The PDK used here is ASAP7 with modified .lib files: the timing, capacitance and power values were changed, while the .lef, .gds and wire RC files are unchanged. All results below are for the modified .lib, and differ from what the original PDK gives.

[src/rtl/bundle_cmd_scheduler.sv]
// bundle_cmd_scheduler
//   Command FIFO and sequencer in front of BundleKernelMapper. Host commands
//   (hva/hvb/hvc/len/mode/tag) are queued and issued one at a time, in order,
//   using the mapper's valid-held-until-done handshake. Every command yields
//   exactly one response pulse carrying its tag and an error flag.
//
//   Optional macro SCHED_TIMEOUT_EN: adds a watchdog that aborts an in-flight
//   command (error response) if k_done has not arrived within TIMEOUT_CLKS
//   clocks of k_valid rising. Without it RUN waits for k_done indefinitely.
//
// Ports
//   clk, reset_n            clock, synchronous active-low reset
//   cmd_valid/cmd_ready     host command handshake
//   cmd_hva/hvb/hvc/len     operand/result base addresses and length
//   cmd_mode, cmd_tag       bundling mode and user tag
//   k_valid, k_vec_length,
//   k_hva/hvb/hvc, k_mode   request to the mapper (held while k_valid=1)
//   k_done                  completion from the mapper
//   rsp_valid/tag/err       one-cycle completion pulse
//   busy                    sequencer active or commands queued
//   fifo_count              queued commands (in-flight command excluded)
module bundle_cmd_scheduler #(
    parameter int HV_ADDRESS_WIDTH       = 5,
    parameter int MAX_HYPERVECTOR_LENGTH = 4,
    parameter int CMD_DEPTH              = 4,
    parameter int TAG_WIDTH              = 4,
    parameter int TIMEOUT_CLKS           = 64
) (
    input  logic                          clk,
    input  logic                          reset_n,
    input  logic                          cmd_valid,
    output logic                          cmd_ready,
    input  logic [HV_ADDRESS_WIDTH-1:0]   cmd_hva,
    input  logic [HV_ADDRESS_WIDTH-1:0]   cmd_hvb,
    input  logic [HV_ADDRESS_WIDTH-1:0]   cmd_hvc,
    input  logic [HV_ADDRESS_WIDTH-1:0]   cmd_len,
    input  logic                          cmd_mode,
    input  logic [TAG_WIDTH-1:0]          cmd_tag,
    output logic                          k_valid,
    output logic [HV_ADDRESS_WIDTH-1:0]   k_vec_length,
    output logic [HV_ADDRESS_WIDTH-1:0]   k_hva,
    output logic [HV_ADDRESS_WIDTH-1:0]   k_hvb,
    output logic [HV_ADDRESS_WIDTH-1:0]   k_hvc,
    output logic                          k_mode,
    input  logic                          k_done,
    output logic                          rsp_valid,
    output logic [TAG_WIDTH-1:0]          rsp_tag,
    output logic                          rsp_err,
    output logic                          busy,
    output logic [$clog2(CMD_DEPTH):0]    fifo_count
);

    localparam int PTR_W = $clog2(CMD_DEPTH);
    localparam int CNT_W = PTR_W + 1;
    localparam logic [HV_ADDRESS_WIDTH-1:0] MAX_LEN = HV_ADDRESS_WIDTH'(MAX_HYPERVECTOR_LENGTH);

    typedef struct packed {
        logic [HV_ADDRESS_WIDTH-1:0] hva;
        logic [HV_ADDRESS_WIDTH-1:0] hvb;
        logic [HV_ADDRESS_WIDTH-1:0] hvc;
        logic [HV_ADDRESS_WIDTH-1:0] len;
        logic                        mode;
        logic [TAG_WIDTH-1:0]        tag;
    } cmd_t;

    typedef enum logic [1:0] {S_IDLE, S_RUN, S_GAP} state_t;

    cmd_t                  fifo_mem_q [CMD_DEPTH];
    cmd_t                  cmd_in;
    cmd_t                  head;
    logic                  head_legal;
    logic                  push;
    logic                  pop;

    logic [PTR_W-1:0]      wr_ptr_q,  wr_ptr_d;
    logic [PTR_W-1:0]      rd_ptr_q,  rd_ptr_d;
    logic [CNT_W-1:0]      count_q,   count_d;
    state_t                state_q,   state_d;
    cmd_t                  kcmd_q,    kcmd_d;    // in-flight command (fields + tag)
    logic                  k_valid_q, k_valid_d;
    logic                  rsp_valid_q, rsp_valid_d;
    logic [TAG_WIDTH-1:0]  rsp_tag_q, rsp_tag_d;
    logic                  rsp_err_q, rsp_err_d;
`ifdef SCHED_TIMEOUT_EN
    localparam int TMO_W = $clog2(TIMEOUT_CLKS + 1);
    logic [TMO_W-1:0]      tmo_q, tmo_d;
`endif

    assign cmd_in     = '{hva: cmd_hva, hvb: cmd_hvb, hvc: cmd_hvc, len: cmd_len,
                          mode: cmd_mode, tag: cmd_tag};
    assign cmd_ready  = (count_q < CNT_W'(CMD_DEPTH));
    assign push       = cmd_valid && cmd_ready;
    assign head       = fifo_mem_q[rd_ptr_q];
    assign head_legal = (head.len != '0) && (head.len <= MAX_LEN);

    always_comb begin
        pop         = 1'b0;
        state_d     = state_q;
        kcmd_d      = kcmd_q;
        k_valid_d   = k_valid_q;
        rsp_valid_d = 1'b0;
        rsp_tag_d   = rsp_tag_q;
        rsp_err_d   = rsp_err_q;
`ifdef SCHED_TIMEOUT_EN
        tmo_d       = tmo_q;
`endif
        case (state_q)
            S_IDLE: begin
                // The head is only visible once its push edge has passed, so
                // there is no same-cycle bypass from cmd_* to k_*.
                if (count_q != '0) begin
                    pop = 1'b1;
                    if (head_legal) begin
                        kcmd_d    = head;
                        k_valid_d = 1'b1;
                        state_d   = S_RUN;
`ifdef SCHED_TIMEOUT_EN
                        tmo_d     = '0;
`endif
                    end else begin
                        // Rejected without touching the mapper interface.
                        rsp_valid_d = 1'b1;
                        rsp_err_d   = 1'b1;
                        rsp_tag_d   = head.tag;
                    end
                end
            end
            S_RUN: begin
                if (k_done) begin
                    k_valid_d   = 1'b0;
                    rsp_valid_d = 1'b1;
                    rsp_tag_d   = kcmd_q.tag;
                    rsp_err_d   = 1'b0;
                    state_d     = S_GAP;
                end
`ifdef SCHED_TIMEOUT_EN
                else if (tmo_q == TMO_W'(TIMEOUT_CLKS - 1)) begin
                    k_valid_d   = 1'b0;
                    rsp_valid_d = 1'b1;
                    rsp_tag_d   = kcmd_q.tag;
                    rsp_err_d   = 1'b1;
                    state_d     = S_GAP;
                end else begin
                    tmo_d = tmo_q + TMO_W'(1);
                end
`endif
            end
            // One cycle with k_valid low so the mapper sees a fresh request.
            S_GAP:   state_d = S_IDLE;
            default: state_d = S_IDLE;
        endcase

        // Pointers wrap naturally: CMD_DEPTH is a power of two.
        wr_ptr_d = push ? wr_ptr_q + PTR_W'(1) : wr_ptr_q;
        rd_ptr_d = pop  ? rd_ptr_q + PTR_W'(1) : rd_ptr_q;
        case ({push, pop})
            2'b10:   count_d = count_q + CNT_W'(1);
            2'b01:   count_d = count_q - CNT_W'(1);
            default: count_d = count_q;
        endcase
    end

    always_ff @(posedge clk) begin
        if (!reset_n) begin
            wr_ptr_q    <= '0;
            rd_ptr_q    <= '0;
            count_q     <= '0;
            state_q     <= S_IDLE;
            kcmd_q      <= '0;
            k_valid_q   <= 1'b0;
            rsp_valid_q <= 1'b0;
            rsp_tag_q   <= '0;
            rsp_err_q   <= 1'b0;
`ifdef SCHED_TIMEOUT_EN
            tmo_q       <= '0;
`endif
        end else begin
            wr_ptr_q    <= wr_ptr_d;
            rd_ptr_q    <= rd_ptr_d;
            count_q     <= count_d;
            state_q     <= state_d;
            kcmd_q      <= kcmd_d;
            k_valid_q   <= k_valid_d;
            rsp_valid_q <= rsp_valid_d;
            rsp_tag_q   <= rsp_tag_d;
            rsp_err_q   <= rsp_err_d;
`ifdef SCHED_TIMEOUT_EN
            tmo_q       <= tmo_d;
`endif
        end
    end

    // Storage needs no reset: entries are only read behind a non-zero count.
    always_ff @(posedge clk) begin
        if (push) fifo_mem_q[wr_ptr_q] <= cmd_in;
    end

    assign k_valid      = k_valid_q;
    assign k_hva        = kcmd_q.hva;
    assign k_hvb        = kcmd_q.hvb;
    assign k_hvc        = kcmd_q.hvc;
    assign k_vec_length = kcmd_q.len;
    assign k_mode       = kcmd_q.mode;
    assign rsp_valid    = rsp_valid_q;
    assign rsp_tag      = rsp_tag_q;
    assign rsp_err      = rsp_err_q;
    assign fifo_count   = count_q;
    assign busy         = (state_q != S_IDLE) || (count_q != '0);

endmodule

[config.mk]
export PLATFORM = asap7
export DESIGN_NAME = bundle_cmd_scheduler
export DESIGN_NICKNAME = d
export VERILOG_FILES = /design/src/rtl/bundle_cmd_scheduler.sv
export SDC_FILE = /design/constraint.sdc
export NUM_CORES = 1
export LEC_CHECK = 0
export BUFFER_PORTS_ARGS = -buffer_cell BUFx2_ASAP7_75t_R
export CAP_MARGIN = 10
export CORE_UTILIZATION = 48
export CORNER = WC
export CTS_CLUSTER_SIZE = 20
export DETAILED_ROUTE_END_ITERATION = 16
export PLACE_DENSITY = 0.79
export RECOVER_POWER = 50
export SLEW_MARGIN = 20
export SYNTH_ARGS = -nofsm -noshare
export SYNTH_HDL_FRONTEND = slang
export SYNTH_SLANG_ARGS = --single-unit
export WC_NLDM_LIB_FILES = /design/modified/asap7sc7p5t_AO_RVT_SS_nldm_211120.lib /design/modified/asap7sc7p5t_INVBUF_RVT_SS_nldm_220122.lib /design/modified/asap7sc7p5t_OA_RVT_SS_nldm_211120.lib /design/modified/asap7sc7p5t_SIMPLE_RVT_SS_nldm_211120.lib /design/modified/asap7sc7p5t_SEQ_RVT_SS_nldm_220123.lib
[constraint.sdc]
# times in ps, capacitances in fF
create_clock -name clk -period 400 [get_ports clk]
set_clock_uncertainty 5 [all_clocks]
set_input_delay 20 -clock clk [delete_from_list [all_inputs] [get_ports clk]]
set_output_delay 20 -clock clk [all_outputs]
set_load 1 [all_outputs]
[asap7_excerpts/config.mk]
# Some lines of asap7/config.mk
# A value set with ?= is a default, which the design's own settings replace.
export DONT_USE_CELLS          = *x1p*_ASAP7* *xp*_ASAP7*
export DONT_USE_CELLS          += SDF* ICG*
export IO_PLACER_H             ?= M4
export IO_PLACER_V             ?= M5
export PLACE_DENSITY ?= 0.60
export MIN_ROUTING_LAYER       ?= M2
export MIN_CLK_ROUTING_LAYER   ?= M4
export MAX_ROUTING_LAYER       ?= M7
[asap7_excerpts/tech.lef]
# Some lines of asap7/lef/asap7_tech_1x_201209.lef
LAYER M2
  TYPE ROUTING ;
  DIRECTION HORIZONTAL ;
  WIDTH 0.018 ;
  PITCH 0.045 0.036 ;
END M2
LAYER M3
  TYPE ROUTING ;
  DIRECTION VERTICAL ;
  PITCH 0.036 ;
  WIDTH 0.018 ;
END M3
LAYER M4
  TYPE ROUTING ;
  DIRECTION HORIZONTAL ;
  PITCH 0.048 ;
  WIDTH 0.024 ;
END M4
LAYER M5
  TYPE ROUTING ;
  DIRECTION VERTICAL ;
  PITCH 0.048 ;
  WIDTH 0.024 ;
END M5
LAYER M6
  TYPE ROUTING ;
  DIRECTION HORIZONTAL ;
  PITCH 0.064 ;
  WIDTH 0.032 ;
END M6
LAYER M7
  TYPE ROUTING ;
  DIRECTION VERTICAL ;
  PITCH 0.064 ;
  WIDTH 0.032 ;
  TYPE ROUTING ;
  DIRECTION VERTICAL ;
END M7
# Some lines of asap7/lef/asap7sc7p5t_28_R_1x_220121a.lef
SITE asap7sc7p5t
  CLASS CORE ;
  SIZE 0.054 BY 0.270 ;
END asap7sc7p5t
[asap7_excerpts/setRC.tcl]
# Some lines of asap7/setRC.tcl
# kohm/um and fF/um, for estimates until the routed wires are extracted.
set_layer_rc -layer M2 -resistance 4.62311E-02 -capacitance 1.84542E-01
set_layer_rc -layer M3 -resistance 3.63251E-02 -capacitance 1.53955E-01
set_layer_rc -layer M4 -resistance 2.03083E-02 -capacitance 1.89434E-01
set_layer_rc -layer M5 -resistance 1.93005E-02 -capacitance 1.71593E-01
set_layer_rc -layer M6 -resistance 1.18619E-02 -capacitance 1.76146E-01
set_layer_rc -layer M7 -resistance 1.25311E-02 -capacitance 1.47030E-01
set_wire_rc -signal -resistance 3.23151E-02 -capacitance 1.73323E-01
set_wire_rc -clock -resistance 5.13971E-02 -capacitance 1.44549E-01
[asap7_excerpts/modified/cells.lib]
/* modified .lib (not the original values) */
/* An excerpt, not the whole library; the values are the modified ones that the flow read. It holds,
   for a selection of cell families, the type with the most instances after synthesis of run 1. Some
   cells of the worst setup path after synthesis of run 1 are included. Delay tables are given for
   some arcs of that path, cut to the rows and columns near its slews and loads. Of an arc's
   conditions, only those that set its delay on the path are kept. The other tables are samples, cut
   to their first index points. Units and nominal conditions, the same in each file, are given once.
   Other cells, attributes and tables are omitted. */
/* /design/modified/asap7sc7p5t_AO_RVT_SS_nldm_211120.lib (modified) */
library (asap7sc7p5t_AO_RVT_SS_nldm_211120) {
  delay_model : table_lookup;
  capacitive_load_unit (1,ff);
  leakage_power_unit : "1pW";
  time_unit : "1ps";
  voltage_unit : "1V";
  input_threshold_pct_fall : 50;
  input_threshold_pct_rise : 50;
  nom_voltage : 0.63;
  output_threshold_pct_fall : 50;
  output_threshold_pct_rise : 50;
  slew_lower_threshold_pct_fall : 10;
  slew_lower_threshold_pct_rise : 10;
  slew_upper_threshold_pct_fall : 90;
  slew_upper_threshold_pct_rise : 90;
  lu_table_template (delay_template_7x7_x1) {
    variable_1 : input_net_transition;
    variable_2 : total_output_net_capacitance;
  }
  power_lut_template (power_template_7x7_x1) {
    variable_1 : input_transition_time;
    variable_2 : total_output_net_capacitance;
  }
  cell (AO21x1_ASAP7_75t_R) {
    area : 0.08748;
    leakage_power () {
      value : 1037.12;
    }
    pin (Y) {
      direction : output;
      function : "(A1 * A2) + (B)";
      max_capacitance : 46.08;
      timing () {
        related_pin : "A1";
        timing_sense : positive_unate;
        timing_type : combinational;
        cell_rise (delay_template_7x7_x1) {
          index_1 ("5, 10, 20");
          index_2 ("0.72, 1.44");
          values ( \
            "13.737, 16.6602", \
            "14.44, 17.3649", \
            "15.7996, 18.7054" \
          );
        }
      }
      internal_power () {
        related_pin : "B";
        when : "(!A1 * !A2)";
        rise_power (power_template_7x7_x1) {
          index_1 ("5, 10");
          index_2 ("0.72, 1.44, 2.88");
          values ( \
            "0.0627512, 0.0648098, 0.066383", \
            "0.0609335, 0.0630717, 0.0647936" \
          );
        }
      }
    }
    pin (A1) {
      direction : input;
      capacitance : 0.560812;
    }
    pin (A2) {
      direction : input;
      capacitance : 0.575795;
    }
    pin (B) {
      direction : input;
      capacitance : 0.576764;
    }
  }
}
/* /design/modified/asap7sc7p5t_INVBUF_RVT_SS_nldm_220122.lib (modified) */
library (asap7sc7p5t_INVBUF_RVT_SS_nldm_211120) {
  lu_table_template (delay_template_7x7_x1) {
    variable_1 : input_net_transition;
    variable_2 : total_output_net_capacitance;
  }
  cell (BUFx2_ASAP7_75t_R) {
    area : 0.0729;
    leakage_power () {
      value : 848.655;
    }
    pin (Y) {
      direction : output;
      function : "A";
      max_capacitance : 92.16;
    }
    pin (A) {
      direction : input;
      capacitance : 0.46598;
    }
  }
  cell (BUFx3_ASAP7_75t_R) {
    area : 0.08748;
    pin (Y) {
      direction : output;
      function : "A";
      max_capacitance : 92.16;
      timing () {
        related_pin : "A";
        timing_sense : positive_unate;
        timing_type : combinational;
        cell_rise (delay_template_7x7_x1) {
          index_1 ("5, 10, 20, 40");
          index_2 ("1.44, 2.88");
          values ( \
            "14.4802, 17.0095", \
            "15.6678, 18.1863", \
            "18.1859, 20.6877", \
            "22.6786, 25.2092" \
          );
        }
      }
    }
    pin (A) {
      direction : input;
      capacitance : 0.54069;
    }
  }
  cell (INVx1_ASAP7_75t_R) {
    area : 0.04374;
    leakage_power () {
      value : 417.223;
    }
    pin (Y) {
      direction : output;
      function : "!A";
      max_capacitance : 46.08;
    }
    pin (A) {
      direction : input;
      capacitance : 0.491951;
    }
  }
  cell (INVx2_ASAP7_75t_R) {
    area : 0.05832;
    pin (Y) {
      direction : output;
      function : "!A";
      max_capacitance : 92.16;
      timing () {
        related_pin : "A";
        timing_sense : negative_unate;
        timing_type : combinational;
        cell_fall (delay_template_7x7_x1) {
          index_1 ("40, 80");
          index_2 ("1.44, 2.88");
          values ( \
            "15.3786, 20.5493", \
            "20.7599, 28.1078" \
          );
        }
      }
    }
    pin (A) {
      direction : input;
      capacitance : 0.942956;
    }
  }
}
/* /design/modified/asap7sc7p5t_OA_RVT_SS_nldm_211120.lib (modified) */
library (asap7sc7p5t_OA_RVT_SS_nldm_211120) {
  lu_table_template (delay_template_7x7_x1) {
    variable_1 : input_net_transition;
    variable_2 : total_output_net_capacitance;
  }
  cell (OA21x2_ASAP7_75t_R) {
    area : 0.10206;
    leakage_power () {
      value : 1722.02;
    }
    pin (Y) {
      direction : output;
      function : "(A1 * B) + (A2 * B)";
      max_capacitance : 92.16;
      timing () {
        related_pin : "A2";
        timing_sense : positive_unate;
        timing_type : combinational;
        cell_rise (delay_template_7x7_x1) {
          index_1 ("20, 40, 80");
          index_2 ("1.44, 2.88, 5.76");
          values ( \
            "33.7359, 39.3668, 49.2676", \
            "39.9294, 45.536, 55.405", \
            "49.5003, 55.2072, 65.2867" \
          );
        }
      }
    }
    pin (A1) {
      direction : input;
      capacitance : 0.389884;
    }
    pin (A2) {
      direction : input;
      capacitance : 0.412622;
    }
    pin (B) {
      direction : input;
      capacitance : 0.404022;
    }
  }
}
/* /design/modified/asap7sc7p5t_SIMPLE_RVT_SS_nldm_211120.lib (modified) */
library (asap7sc7p5t_SIMPLE_RVT_SS_nldm_211120) {
  lu_table_template (delay_template_7x7_x1) {
    variable_1 : input_net_transition;
    variable_2 : total_output_net_capacitance;
  }
  power_lut_template (power_template_7x7_x1) {
    variable_1 : input_transition_time;
    variable_2 : total_output_net_capacitance;
  }
  cell (AND2x2_ASAP7_75t_R) {
    area : 0.08748;
    leakage_power () {
      value : 1084.06;
    }
    pin (Y) {
      direction : output;
      function : "(A * B)";
      max_capacitance : 92.16;
    }
    pin (A) {
      direction : input;
      capacitance : 0.326672;
    }
    pin (B) {
      direction : input;
      capacitance : 0.357983;
    }
  }
  cell (AND3x1_ASAP7_75t_R) {
    area : 0.08748;
    pin (Y) {
      direction : output;
      function : "(A * B * C)";
      max_capacitance : 46.08;
      timing () {
        related_pin : "C";
        timing_sense : positive_unate;
        timing_type : combinational;
        cell_rise (delay_template_7x7_x1) {
          index_1 ("20, 40, 80");
          index_2 ("0.72, 1.44, 2.88");
          values ( \
            "35.2109, 40.7288, 50.3567", \
            "38.7598, 44.2991, 53.9073", \
            "44.5007, 50.1952, 60.061" \
          );
        }
      }
    }
    pin (A) {
      direction : input;
      capacitance : 0.400528;
    }
    pin (B) {
      direction : input;
      capacitance : 0.373127;
    }
    pin (C) {
      direction : input;
      capacitance : 0.37255;
    }
  }
  cell (NAND2x1_ASAP7_75t_R) {
    area : 0.08748;
    leakage_power () {
      value : 775.124;
    }
    pin (Y) {
      direction : output;
      function : "(!A) + (!B)";
      max_capacitance : 46.08;
      timing () {
        related_pin : "A";
        timing_sense : negative_unate;
        timing_type : combinational;
        cell_rise (delay_template_7x7_x1) {
          index_1 ("5, 10");
          index_2 ("0.72, 1.44, 2.88");
          values ( \
            "9.81253, 12.9239, 19.0157", \
            "10.8904, 14.0285, 20.1455" \
          );
        }
      }
    }
    pin (A) {
      direction : input;
      capacitance : 0.897152;
    }
    pin (B) {
      direction : input;
      capacitance : 0.896711;
    }
  }
  cell (NOR2x1_ASAP7_75t_R) {
    area : 0.08748;
    leakage_power () {
      value : 784.467;
    }
    pin (Y) {
      direction : output;
      function : "(!A * !B)";
      max_capacitance : 46.08;
      timing () {
        related_pin : "A";
        timing_sense : negative_unate;
        timing_type : combinational;
        cell_rise (delay_template_7x7_x1) {
          index_1 ("5, 10, 20");
          index_2 ("0.72, 1.44, 2.88");
          values ( \
            "11.1558, 14.8758, 22.2348", \
            "12.4614, 16.2091, 23.5983", \
            "14.7218, 18.4974, 25.9316" \
          );
        }
      }
      internal_power () {
        related_pin : "B";
        rise_power (power_template_7x7_x1) {
          index_1 ("5, 10");
          index_2 ("0.72, 1.44");
          values ( \
            "0.182644, 0.185302", \
            "0.177747, 0.180936" \
          );
        }
      }
    }
    pin (A) {
      direction : input;
      capacitance : 0.911999;
    }
    pin (B) {
      direction : input;
      capacitance : 0.926984;
    }
  }
  cell (OR2x2_ASAP7_75t_R) {
    area : 0.08748;
    leakage_power () {
      value : 1368.65;
    }
    pin (Y) {
      direction : output;
      function : "(A) + (B)";
      max_capacitance : 92.16;
    }
    pin (A) {
      direction : input;
      capacitance : 0.458843;
    }
    pin (B) {
      direction : input;
      capacitance : 0.472216;
    }
  }
  cell (OR4x1_ASAP7_75t_R) {
    area : 0.10206;
    pin (Y) {
      direction : output;
      function : "(A) + (B) + (C) + (D)";
      max_capacitance : 46.08;
      timing () {
        related_pin : "C";
        timing_sense : positive_unate;
        timing_type : combinational;
        cell_fall (delay_template_7x7_x1) {
          index_1 ("20, 40");
          index_2 ("0.72, 1.44");
          values ( \
            "44.0254, 48.7557", \
            "46.6183, 51.3449" \
          );
        }
      }
    }
    pin (A) {
      direction : input;
      capacitance : 0.537368;
    }
    pin (B) {
      direction : input;
      capacitance : 0.494584;
    }
    pin (C) {
      direction : input;
      capacitance : 0.490677;
    }
    pin (D) {
      direction : input;
      capacitance : 0.509198;
    }
  }
  cell (XNOR2x1_ASAP7_75t_R) {
    area : 0.17496;
    pin (Y) {
      direction : output;
      function : "(A * B) + (!A * !B)";
      max_capacitance : 46.08;
      timing () {
        related_pin : "A";
        timing_sense : negative_unate;
        timing_type : combinational;
        when : "!B";
        cell_rise (delay_template_7x7_x1) {
          index_1 ("10, 20");
          index_2 ("1.44, 2.88, 5.76");
          values ( \
            "15.3759, 22.3036, 35.8728", \
            "17.7075, 24.6693, 38.297" \
          );
        }
      }
    }
    pin (A) {
      direction : input;
      capacitance : 1.07269;
    }
    pin (B) {
      direction : input;
      capacitance : 1.07948;
    }
  }
  cell (XNOR2x2_ASAP7_75t_R) {
    area : 0.16038;
    leakage_power () {
      value : 1344.78;
    }
    pin (Y) {
      direction : output;
      function : "(A * B) + (!A * !B)";
      max_capacitance : 92.16;
    }
    pin (A) {
      direction : input;
      capacitance : 0.694687;
    }
    pin (B) {
      direction : input;
      capacitance : 0.661269;
    }
  }
}
/* /design/modified/asap7sc7p5t_SEQ_RVT_SS_nldm_220123.lib (modified) */
library (asap7sc7p5t_SEQ_RVT_SS_nldm_220123) {
  lu_table_template (delay_template_7x7) {
    variable_1 : input_net_transition;
    variable_2 : total_output_net_capacitance;
  }
  power_lut_template (passive_power_template_7x1) {
    variable_1 : input_transition_time;
  }
  cell (DFFHQNx1_ASAP7_75t_R) {
    area : 0.2916;
    leakage_power () {
      value : 2329.7;
    }
    pin (QN) {
      direction : output;
      function : "IQN";
      max_capacitance : 46.08;
      timing () {
        related_pin : "CLK";
        timing_sense : non_unate;
        timing_type : rising_edge;
        cell_rise (delay_template_7x7) {
          index_1 ("5, 10");
          index_2 ("2.88, 5.76");
          values ( \
            "71.2374, 88.1264", \
            "72.6836, 89.5696" \
          );
        }
      }
    }
    pin (CLK) {
      direction : input;
      capacitance : 0.415373;
      internal_power () {
        when : "(!D * !QN)";
        fall_power (passive_power_template_7x1) {
          index_1 ("5, 10, 20");
          values ( \
            "0.482893, 0.480643, 0.476259" \
          );
        }
      }
    }
    pin (D) {
      direction : input;
      capacitance : 0.487995;
    }
    ff (IQN,IQNN) {
      clocked_on : "CLK";
      next_state : "!D";
    }
  }
}
(results with the modified .lib)
* Word-level counts from Yosys, hierarchy flattened
Memory sizes are Yosys's and may differ from the RTL's. A register that Yosys moved wholly into a read port is not among the register bits. Index checks and enable logic that the tools add are counted.
Word-level totals: register bits after elaboration 41, memory bits (writable) 100, output and inout bits 33, memories 1
Operators by class: add/subtract/negate cells 4, magnitude comparators 2, eq/ne operators 7, multiplexer cells 26, reductions and logical operators 13
Memories:
- fifo_mem_q | words 4, bits a word 25, rd ports 1, clocked after memory_dff 1, wr ports 1, line 68 | cmd_t fifo_mem_q [CMD_DEPTH];
Operators with widths (number):
- $mux W1 | 12
- $mux W4 | 3
- $mux W2 | 5
- $ne A2 B2 Y1 const B | 4
- $pmux W4 S2 | 1
- $reduce_and A4 Y1 | 2
- $pmux W1 S2 | 3
- $pmux W3 S2 | 1
- $reduce_and A3 Y1 | 2
- $reduce_bool A2 Y1 | 3
- $le A5 B3 Y1 const B | 1
- $reduce_bool A5 Y1 | 1
- $add A2 B1 Y2 const B | 2
- $eq A2 B1 Y1 const B | 2
- $pmux W2 S2 | 1
- $add A3 B1 Y3 const B | 1
- $lt A3 B3 Y1 const B | 1
- $reduce_bool A3 Y1 | 1
- $sub A3 B1 Y3 const B | 1
- $eq A2 B2 Y1 const B | 1
- $logic_and A1 B1 Y1 | 2
- $logic_not A2 Y1 | 1
- $logic_or A1 B1 Y1 | 1

* Logic depth before layout (Yosys ltp)
Gate-level depths: netlist of run 1.
depth after elaboration 5, mapped depth 10, mapped depth without buffers 6

* Worst setup path before layout of run 1
Ideal clock, no wire load.
kind reg2reg, start point reg (tool-made name), end point reg state_q[0], setup time 21.1 ps, data arrival time 325.7 ps, path slack 48.1 ps, cell stages (with the launch flop) 8, buffers on the path 1, clock period less this slack 351.9 ps, cell sequence DFFHQNx1 INVx2 OA211x2 OR4x1 XNOR2x1 AND3x1 OA21x2 BUFx3
RTL lines:
- to (signal assigned) | line 181 | state_q <= state_d;
- to (decl) | line 78 | state_t state_q, state_d;

* The excerpt's cells in the synthesized netlist of run 1
Cells by type:
- DFFHQNx1 | number 143, area 41.699 sq um
- AO21x1 | number 137, area 11.985 sq um
- NOR2x1 | number 112, area 9.798 sq um
- BUFx2 | number 73, area 5.322 sq um
- INVx1 | number 49, area 2.143 sq um
- AND2x2 | number 39, area 3.412 sq um
- NAND2x1 | number 19, area 1.662 sq um
- OA21x2 | number 18, area 1.837 sq um
- OR2x2 | number 18, area 1.575 sq um
- AND3x1 | number 16, area 1.400 sq um
- XNOR2x2 | number 4, area 0.642 sq um
- OR4x1 | number 3, area 0.306 sq um
- BUFx3 | number 3, area 0.262 sq um
- XNOR2x1 | number 1, area 0.175 sq um
- INVx2 | number 1, area 0.058 sq um
- types not in the excerpt (13) | number 89, area 12.276 sq um
- all cells | number 725, area 94.551 sq um

* Slew, load and delay along the worst setup path after synthesis of run 1
Ideal clock, no wire load.
Start of the path: kind reg2reg, launch clock arrival 0.0 ps
Arcs:
- DFFHQNx1 | pins CLK to QN, edge in and out rise to rise, slew at the input 0.0 ps, load 3.47 fF, cell delay 73.3 ps, output arrival 73.3 ps
- INVx2 | pins A to Y, edge in and out rise to fall, slew at the input 53.4 ps, load 2.50 fF, cell delay 21.5 ps, output arrival 94.8 ps
- OA211x2 | pins C to Y, edge in and out fall to fall, slew at the input 22.4 ps, load 1.40 fF, cell delay 59.8 ps, output arrival 154.6 ps
- OR4x1 | pins C to Y, edge in and out fall to fall, slew at the input 23.8 ps, load 1.07 fF, cell delay 46.8 ps, output arrival 201.4 ps
- XNOR2x1 | pins A to Y, edge in and out fall to rise, slew at the input 19.6 ps, load 3.99 fF, cell delay 29.8 ps, output arrival 231.2 ps
- AND3x1 | pins C to Y, edge in and out rise to rise, slew at the input 49.7 ps, load 1.54 fF, cell delay 46.4 ps, output arrival 277.6 ps
- OA21x2 | pins A2 to Y, edge in and out rise to rise, slew at the input 30.2 ps, load 0.54 fF, cell delay 33.4 ps, output arrival 311.0 ps
- BUFx3 | pins A to Y, edge in and out rise to rise, slew at the input 12.9 ps, load 0.49 fF, cell delay 14.7 ps, output arrival 325.7 ps
End of the path: data arrival time 325.7 ps, required time 373.9 ps, path slack 48.1 ps

(results with the modified .lib)
==> reports/metrics.csv, run 1 <==
metric,value,unit
post-synthesis adder-cell area fraction,0,
most frequent cells in the layout,"BUFx2, DFFHQNx1, AO21x1, NOR2x1, INVx1",
clk slew on worst S/H paths,16,ps
compound-cell area share of the yosys netlist,0.236,
clk root buf,BUFx4,
Leakage,0.793,uW
FILL cells,990,
number of global-route vias before repair,5866,
Final #Nets,881,
#FFs+latches synth,143,
busiest grt layer,M2,
Peak VDD IR,4.84,mV
"Clk Latency, worst-skew pair",75,ps
RD Place Congestion,0.541,
M4 WL post-DR,121,um
Worst EP required,460,ps
Worst setup SP type,flip-flop,
Reg2Reg Depth,7,
Post-synth ARST share,0,
hold_buf cts,109,
Setup crit end kind,flip-flop,
fraction of layout instances using a drive strength above 1,0.368,
max-cap violations,0,
post-route ant nets,0,
Hold EP,fifo_mem_q[0][16]$_DFFE_PP_,
reg2reg end,k_hvb[0]$_SDFFE_PN0P_,
Overflow after GRT,0,
WL M3,746,um
Final min period,380,ps
"Period Utilization, post-route",0.950,
Synth Warn #,1,
post-CTS sizing,0,
Max transition margin,0.206,
Slew @ Worst Pin,254,ps
worst setup margin,20.2,ps
Synth Instances,725,
Cell Rows,51,
initial core utilization,0.491,
worst-path fanout max,25,
hold path start,cmd_hvb[1],
maximum clock rate,2630,MHz
CTS tree,done,
CTS H-tree depth,4,
simple-gate portion of the synthesized area,0.228,
Main synth FF type,DFFHQNx1,
GRT Resource Usage Total,0.0775,
M3 Usage GRT,0.147,
XOR/XNOR share of the synthesized area,0.00864,
Max Slew Vio Count,0,
DIE AREA,257,um^2
DR iter-0 viols,140,
Area growth syn-to-layout,18.5,%
M2 Routed Length,700,um
Die W,16.0,um
mapped cell area,94.6,um^2
"commonest non-fill, non-tap cell in the layout",BUFx2,
final setup vio count,0,
TritonCTS Buffers,17,
drt first pass iters,4,
pin count of the biggest net entering global routing,51,
DP Worst Slack,26.4,ps
largest family of logic cells by synthesized area,compound AO/OA/AOI/OAI gates,
Unique masters post-synth,28,
via count,6281,
outcome,"complete, no violations",
postcts setup bufs,0,
grt M2 use,0.186,
Antenna Cells,0,
Ports,62,
WS Path Type,reg -> reg,
Fin Hold WS,9.08,ps
clock sink count,143,
M4 Use GR,0.0243,
core area,193,um^2
global-route wire length before repair,2660,um
setup TNS,0,ps
die height,16.0,um
hold depth,5,
Residual DRC,0,
Final Hold Viols,0,
WL/cell,1.66,um
Mapped Nets,754,
drt via density,6.50,
Non-Filler Instances,967,
average instance area after synthesis,0.130,um^2
unrepaired setup endpoints after global routing,false,
Power Density,15200,nW/um^2
port bufs,61,
# placed instances,826,
DRT Wirelength,1610,um
R2R setup slack,20,ps
Max clock buf depth,2,
CP arrival,440,ps
Hold Crit Class,in -> reg,
Detail Placement HPWL,1040,um
sequential area share after synthesis,0.441,
[registers in the layout (all words and copies together) (netlist names), named ones only]
signal        flops
wr_ptr_q          2
fifo_mem_q      100
k_hvb             5
rd_ptr_q          2
k_vec_length      5
k_hvc             5
k_hva             5
k_valid           1
kcmd_q            4
state_q           2
k_mode            1
fifo_count        3
rsp_tag           4
rsp_valid         1
rsp_err           1
[kinds of logic (layout without fill, tap and decap cells)]
family	count (synthesis)	after routing
DFF	143	143
and+or+nand+nor	238	238
AOI/OAI and AO/OA	210	210
buffers and inverters	129	269
xor gates and xnor gates	5	5
[synth_stat cells (all sizes together) (5+ instances only)]
cell / instances / area share
DFFHQN: 143 / 0.44
AO21: 137 / 0.13
NOR2: 112 / 0.10
BUF: 79 / 0.063
INV: 50 / 0.023
AND2: 39 / 0.036
AOI211: 32 / 0.059
AND4: 27 / 0.029
NAND2: 19 / 0.018
OA21: 18 / 0.019
OR2: 18 / 0.017
AND3: 16 / 0.015
OA211: 14 / 0.017
AOI21: 6 / 0.0074
XNOR2: 5 / 0.0086
[worst max-delay path by stage]
stage | end | depth (start not counted) | start | slack [ps]
floorplan | state_q[0]$_SDFFE_PN0P_ | 7 | flip-flop | 48
global placement | k_hva[0]$_SDFFE_PN0P_ | 7 | flip-flop | 31
global route | k_hvb[0]$_SDFFE_PN0P_ | 7 | flip-flop | 9
finish | k_hvb[0]$_SDFFE_PN0P_ | 7 | flip-flop | 20
CTS | k_hvb[0]$_SDFFE_PN0P_ | 7 | flip-flop | 21
detailed placement | k_hvb[0]$_SDFFE_PN0P_ | 7 | flip-flop | 26
[final cells by class]
cell class                      instances  area (um^2)  share of cell area
Sequential cell                       143         41.7               0.372
Clock inverter                          9         1.02             0.00911
Inverter                               50         2.23              0.0199
Clock buffer                           23         5.35              0.0477
Multi-Input combinational cell        453         44.7               0.399
Tap cell                              102         2.97              0.0265
Timing Repair Buffer                  187         14.1               0.126
[metrics by stage]
stage | power, uW | cell area, um^2 | utilization
detailed placement | 1260 | 97.9 | 0.508
CTS | 1700 | 112 | 0.583
floorplan | 1190 | 94.6 | -
global route | 1750 | 112 | 0.582
global placement | 1250 | 97.9 | 0.508
finish | 1700 | 112 | 0.582
[metal layers]
layer,vias to the layer above,share of wire
M1,2651,-
M2,3324,0.44
M3,265,0.46
M4,41,0.075
M5,0,0.024
M6,0,0
M7,-,0
[worst max-delay path, cell delays in order (launching register included)]
cell and delay [ps]:
DFFHQNx1 65, BUFx3 39, OA211x2 68, OR4x1 48, XNOR2x1 41, BUFx3 40, AND4x1 51, AOI211x1 11
[report_power, final]
part | leakage (uW) | switching, uW | internal [uW] | total [uW]
Combinational | 0.421 | 282 | 319 | 601
Sequential | 0.313 | 83.5 | 605 | 689
Clock | 0.0586 | 128 | 281 | 409
Total | 0.793 | 493 | 1200 | 1700
Note: power is estimated with default switching activity, not from simulation.
==> run 2: changes to the inputs <==
--- a/config.mk
+++ b/config.mk
@@ -5,6 +5,7 @@
 export SDC_FILE = /design/constraint.sdc
 export NUM_CORES = 1
 export LEC_CHECK = 0
+export ABC_AREA = 1
 export BUFFER_PORTS_ARGS = -buffer_cell BUFx2_ASAP7_75t_R
 export CAP_MARGIN = 10
 export CORE_UTILIZATION = 48
(results with the modified .lib)
==> run 2 against run 1 <==
Compared with the run above: die area grew 8.7%; clock-buffer cell count increased by 5; power is 14% lower; critical path type unchanged; via count fell by 1.7%; largest power group unchanged.
==> reports/metrics.csv, run 2 <==
metric,value,unit
largest register by flop count,fifo_mem_q,
core area,214,um^2
Reg2Reg Depth,7,
Post-synth ARST share,0,
Fin Hold WS,6.19,ps
Area growth syn-to-layout,6.28,%
TritonCTS Buffers,17,
Ports,62,
via count,6173,
GRT Resource Usage Total,0.0733,
"Period Utilization, post-route",0.859,
sequential area share after synthesis,0.401,
Antenna Cells,0,
CP arrival,402,ps
Final Hold Viols,0,
"Clk Latency, worst-skew pair",77,ps
final setup vio count,0,
WS Path Type,reg -> reg,
"commonest non-fill, non-tap cell in the layout",DFFHQNx1,
Area after DPL,101,um^2
Die W,16.7,um
initial core utilization,0.486,
final instance area,111,um^2
Synth top cells by count,"BUFx2, DFFHQNx1, NAND2x1",
unrepaired setup endpoints after global routing,false,
CTS tree,done,
worst setup margin,56.3,ps
clk root buf,BUFx4,
clk slew on worst S/H paths,14,ps
maximum clock rate,2910,MHz
worst-path fanout max,16,
Synth area leader,DFFHQNx1,
Slew @ Worst Pin,142,ps
drt via density,6.48,
"slowest stage delay, CP",81,ps
Unique masters post-synth,26,
Final #Nets,860,
Synth Instances,838,
Setup crit end kind,flip-flop,
Power Density,13200,nW/um^2
Synth Warn #,1,
max-cap violations,0,
fraction of layout instances using a drive strength above 1,0.355,
Worst EP required,458,ps
outcome,"complete, no violations",
average instance area after synthesis,0.124,um^2
number of global-route vias before repair,5826,
WL/cell,1.70,um
cell breakdown of the critical path,NAND2x1 > INVx1 > AO21x1 > INVx2 > NOR2x1 > NOR2x1 > OA21x2,
final cell utilization of the core,0.516,
mapped cell area,104,um^2
DRT Wirelength,1620,um
Mapped Nets,867,
Worst setup SP type,flip-flop,
DP Worst Slack,58.4,ps
DIE AREA,279,um^2
most frequent cells in the layout,"DFFHQNx1, BUFx2, NAND2x1, OA21x2, AO21x1",
crit path buf inv count,2,
Overflow after GRT,0,
Most common cell on crit path,NOR2x1,
CTS H-tree depth,4,
Peak VDD IR,4.90,mV
most frequent cell after synthesis,BUFx2,
port bufs,61,
Residual DRC,0,
Critical Path Slowest Stage Cell,DFFHQNx1,
RD Place Congestion,0.523,
postcts setup bufs,0,
post-route ant nets,0,
max reg flops,100,
DR iter-0 viols,109,
Hold Crit Class,in -> reg,
Max Slew Vio Count,0,
Synth top area share,0.401,
die height,16.7,um
Max transition margin,0.555,
pin count of the biggest net entering global routing,48,
drt first pass iters,3,
setup TNS,0,ps
Leakage,0.839,uW
Max clock buf depth,2,
#FFs+latches synth,143,
Cell Rows,54,
Synth area leaders,"DFFHQNx1, BUFx2, NAND2x1",
Final min period,344,ps
Detail Placement HPWL,1080,um
FILL cells,1086,
clock sink count,143,
Crit path depth,7,
hold depth,6,
Main synth FF type,DFFHQNx1,
family with the most delay on the worst path,simple AND/OR/NAND/NOR gates,
global-route wire length before repair,2720,um
## run 2: power by group
group          internal, uW  leakage [uW]  switching, uW
Sequential              544         0.321           58.3
Combinational           225         0.473            296
Clock                   226        0.0448            115
Total                   995         0.839            469
## run 2: path summary, 6_finish.rpt
path / from / end / slack (ps)
min: k_done / rsp_err$_SDFFE_PN0P_ / 6
max: fifo_count[0]$_SDFFE_PN0P_ / fifo_count[0]$_SDFFE_PN0P_ / 56
max reg2reg: fifo_count[0]$_SDFFE_PN0P_ / fifo_count[0]$_SDFFE_PN0P_ / 56
min reg2reg: k_valid$_SDFFE_PN0P_ / k_valid$_SDFFE_PN0P_ / 51
## run 2: kinds of logic after synthesis
kind of cell | count (synthesis) | share of synthesized area
compound gates | 250 | 0.254
buf+inv | 229 | 0.144
flops | 143 | 0.401
simple gates | 216 | 0.201
## run 2: worst register-to-register path, stage delays in order (launching register included)
cell and delay, ps:
DFFHQNx1 81, NAND2x1 28, INVx1 20, AO21x1 32
INVx2 57, NOR2x1 47, NOR2x1 25, OA21x2 35
## run 2: metrics by stage
stage / total power (uW) / instances
floorplan: 1140 / 838
global route: 1510 / 952
CTS: 1470 / 951
detailed placement: 1120 / 864
global placement: 1120 / 864
finish: 1460 / 952
## run 2: cell type report
cell class / instances / area [um^2] / area share
multi-input cells: 466 / 47.3 / 0.428
flip-flops and latches: 143 / 41.7 / 0.377
repair buffers: 132 / 10.1 / 0.0912
clock buffers: 28 / 4.75 / 0.0430
inverters: 71 / 3.22 / 0.0292
well taps: 108 / 3.15 / 0.0285
clock inverters: 4 / 0.306 / 0.00277
## run 2: timing repair
action,4_1_cts,5_1_grt
gates resized for setup,0,0
hold buffers,55,1
hold endpoints to repair,106,1
## run 2: layer usage
layer,vias up,GRT usage,part of all wire,wire [um]
M7,-,0,0,0
M3,234,0.138,0.47,755
M1,2599,-,-,-
M2,3306,0.178,0.44,707
M5,0,0.0210,0.022,36
M6,0,0,0,0
M4,34,0.0216,0.071,115
==> run 3: changes to the inputs <==
==> constraint.sdc (replaced) <==
# times in ps, capacitances in fF
create_clock -name clk -period 380 [get_ports clk]
set_clock_uncertainty 5 [all_clocks]
set_input_delay 19 -clock clk [delete_from_list [all_inputs] [get_ports clk]]
set_output_delay 19 -clock clk [all_outputs]
set_load 1 [all_outputs]
(results with the modified .lib)
==> run 3 against run 2 <==
Compared with the run above: first-iteration DRC count up 0.92%; highest routed layer unchanged; die area unchanged; critical path depth down 3; worst setup slack better by 4.2 ps; sequential cell count unchanged; power up 11%; routed wire length unchanged; combinational power up 4.0%; via count about the same; sequential share of layout area down 0.38 points; clock-buffer cell count down 2.
==> reports/metrics.csv, run 3 (synthesized netlist as in run 2, its figures left out) <==
metric,value,unit
CTS H-tree depth,4,
area of the multi-input gates,47.3,um^2
FF-to-FF Start,fifo_count[2]$_SDFFE_PN0P_,
number of global-route vias before repair,5728,
clock sink count,143,
Final min period,320,ps
DIE AREA,279,um^2
cell breakdown of the critical path,NAND2x1 > OR3x1 > BUFx2 > OA21x2,
TritonCTS Buffers,17,
global-route wire length before repair,2690,um
RD Place Congestion,0.532,
maximum clock rate,3130,MHz
initial core utilization,0.486,
largest register by flop count,fifo_mem_q,
CTS tree,done,
final cell utilization of the core,0.521,
max-cap violations,0,
post-route ant nets,0,
"slowest stage delay, CP",84,ps
DR iter-0 viols,110,
setup TNS,0,ps
Leakage,0.854,uW
clk slew on worst S/H paths,13,ps
Setup crit end kind,flip-flop,
Die W,16.7,um
worst-path fanout max,18,
core area,214,um^2
pin count of the biggest net entering global routing,52,
drt first pass iters,2,
"Period Utilization, post-route",0.841,
"Clk Latency, worst-skew pair",76,ps
Antenna Cells,0,
Final #Nets,856,
final setup vio count,0,
fraction of layout instances using a drive strength above 1,0.352,
Power Density,14600,nW/um^2
Worst EP required,433,ps
postcts setup bufs,0,
port bufs,61,
CP arrival,372,ps
Overflow after GRT,0,
crit path buf inv count,1,
Residual DRC,0,
crit path from,fifo_count[2]$_SDFFE_PN0P_,
Critical Path Slowest Stage Cell,DFFHQNx1,
unrepaired setup endpoints after global routing,false,
family with the most delay on the worst path,simple AND/OR/NAND/NOR gates,
post-CTS sizing,0,
Cell Rows,54,
die height,16.7,um
Worst setup SP type,flip-flop,
outcome,"complete, no violations",
drt via density,6.51,
Hold Crit Class,in -> reg,
hold path start,reset_n,
GRT Resource Usage Total,0.0731,
hold_buf cts,55,
Sequential Area,41.7,um^2
max reg flops,100,
DRT Wirelength,1620,um
Ports,62,
Area growth syn-to-layout,7.38,%
WL/cell,1.71,um
via count,6167,
Detail Placement HPWL,1060,um
WS Path Type,reg -> reg,
Max transition margin,0.576,
Fin Hold WS,4.18,ps
"commonest non-fill, non-tap cell in the layout",DFFHQNx1,
Peak VDD IR,4.72,mV
most frequent cells in the layout,"DFFHQNx1, NAND2x1, BUFx2, OA21x2, AO21x1",
FILL cells,1106,
Final Hold Viols,0,
Max Slew Vio Count,0,
Slew @ Worst Pin,136,ps
Max clock buf depth,2,
clk root buf,BUFx4,
[run 3: cell count changes in the layout (fill, tap and decap cells not counted), sizes merged]
cell  previous run  this run
BUF            160       154
INV             75        76
[run 3: worst register-to-register path, delay by kind of cell, from the launching register on]
| kind | cells | stage delay [ps] |
|---|---|---|
| compound gates | 1 | 52 |
| buf+inv | 1 | 61 |
| flops | 1 | 84 |
| simple gates | 2 | 100 |
[run 3: path summary, 6_finish.rpt]
check                               endpoint  slack, ps  cells past startpoint
setup / recovery  fifo_mem_q[1][3]$_DFFE_PP_         60                      4
hold / removal      wr_ptr_q[1]$_SDFFE_PN0P_          4                      4
setup reg to reg  fifo_mem_q[1][3]$_DFFE_PP_         60                      4
hold reg to reg         rsp_err$_SDFFE_PN0P_         51                      1
[run 3: where the power goes]
part           total (uW)  switching, uW  internal [uW]  leakage, uW
clock                 449            128            321       0.0601
combinational         543            310            233        0.472
sequential            634           62.3            572        0.321
[run 3: cell type report]
class	count	area share
timing repair buffer	128	0.0887
multi-input combinational	466	0.424
clock inverter	5	0.00353
tap	108	0.0282
sequential	143	0.374
inverter	71	0.0289
clock buffer	26	0.0535
[run 3: metrics by stage]
| step | setup slack [ps] | std cells | total power [uW] | instance area (um^2) |
|---|---|---|---|---|
| floorplan | 100 | 838 | 1200 | 104 |
| global placement | 74.1 | 861 | 1170 | 101 |
| detailed placement | 70.8 | 861 | 1180 | 101 |
| CTS | 70.8 | 947 | 1630 | 112 |
| global route | 48.2 | 947 | 1680 | 112 |
| finish | 60.4 | 947 | 1630 | 112 |
[run 3: layer usage]
layer	global-route usage	wire length (um)	part of all wire
M5	0.0233	40	0.025
M7	0	0	0
M4	0.0229	111	0.069
M3	0.134	739	0.46
M2	0.180	724	0.45
M6	0	0	0
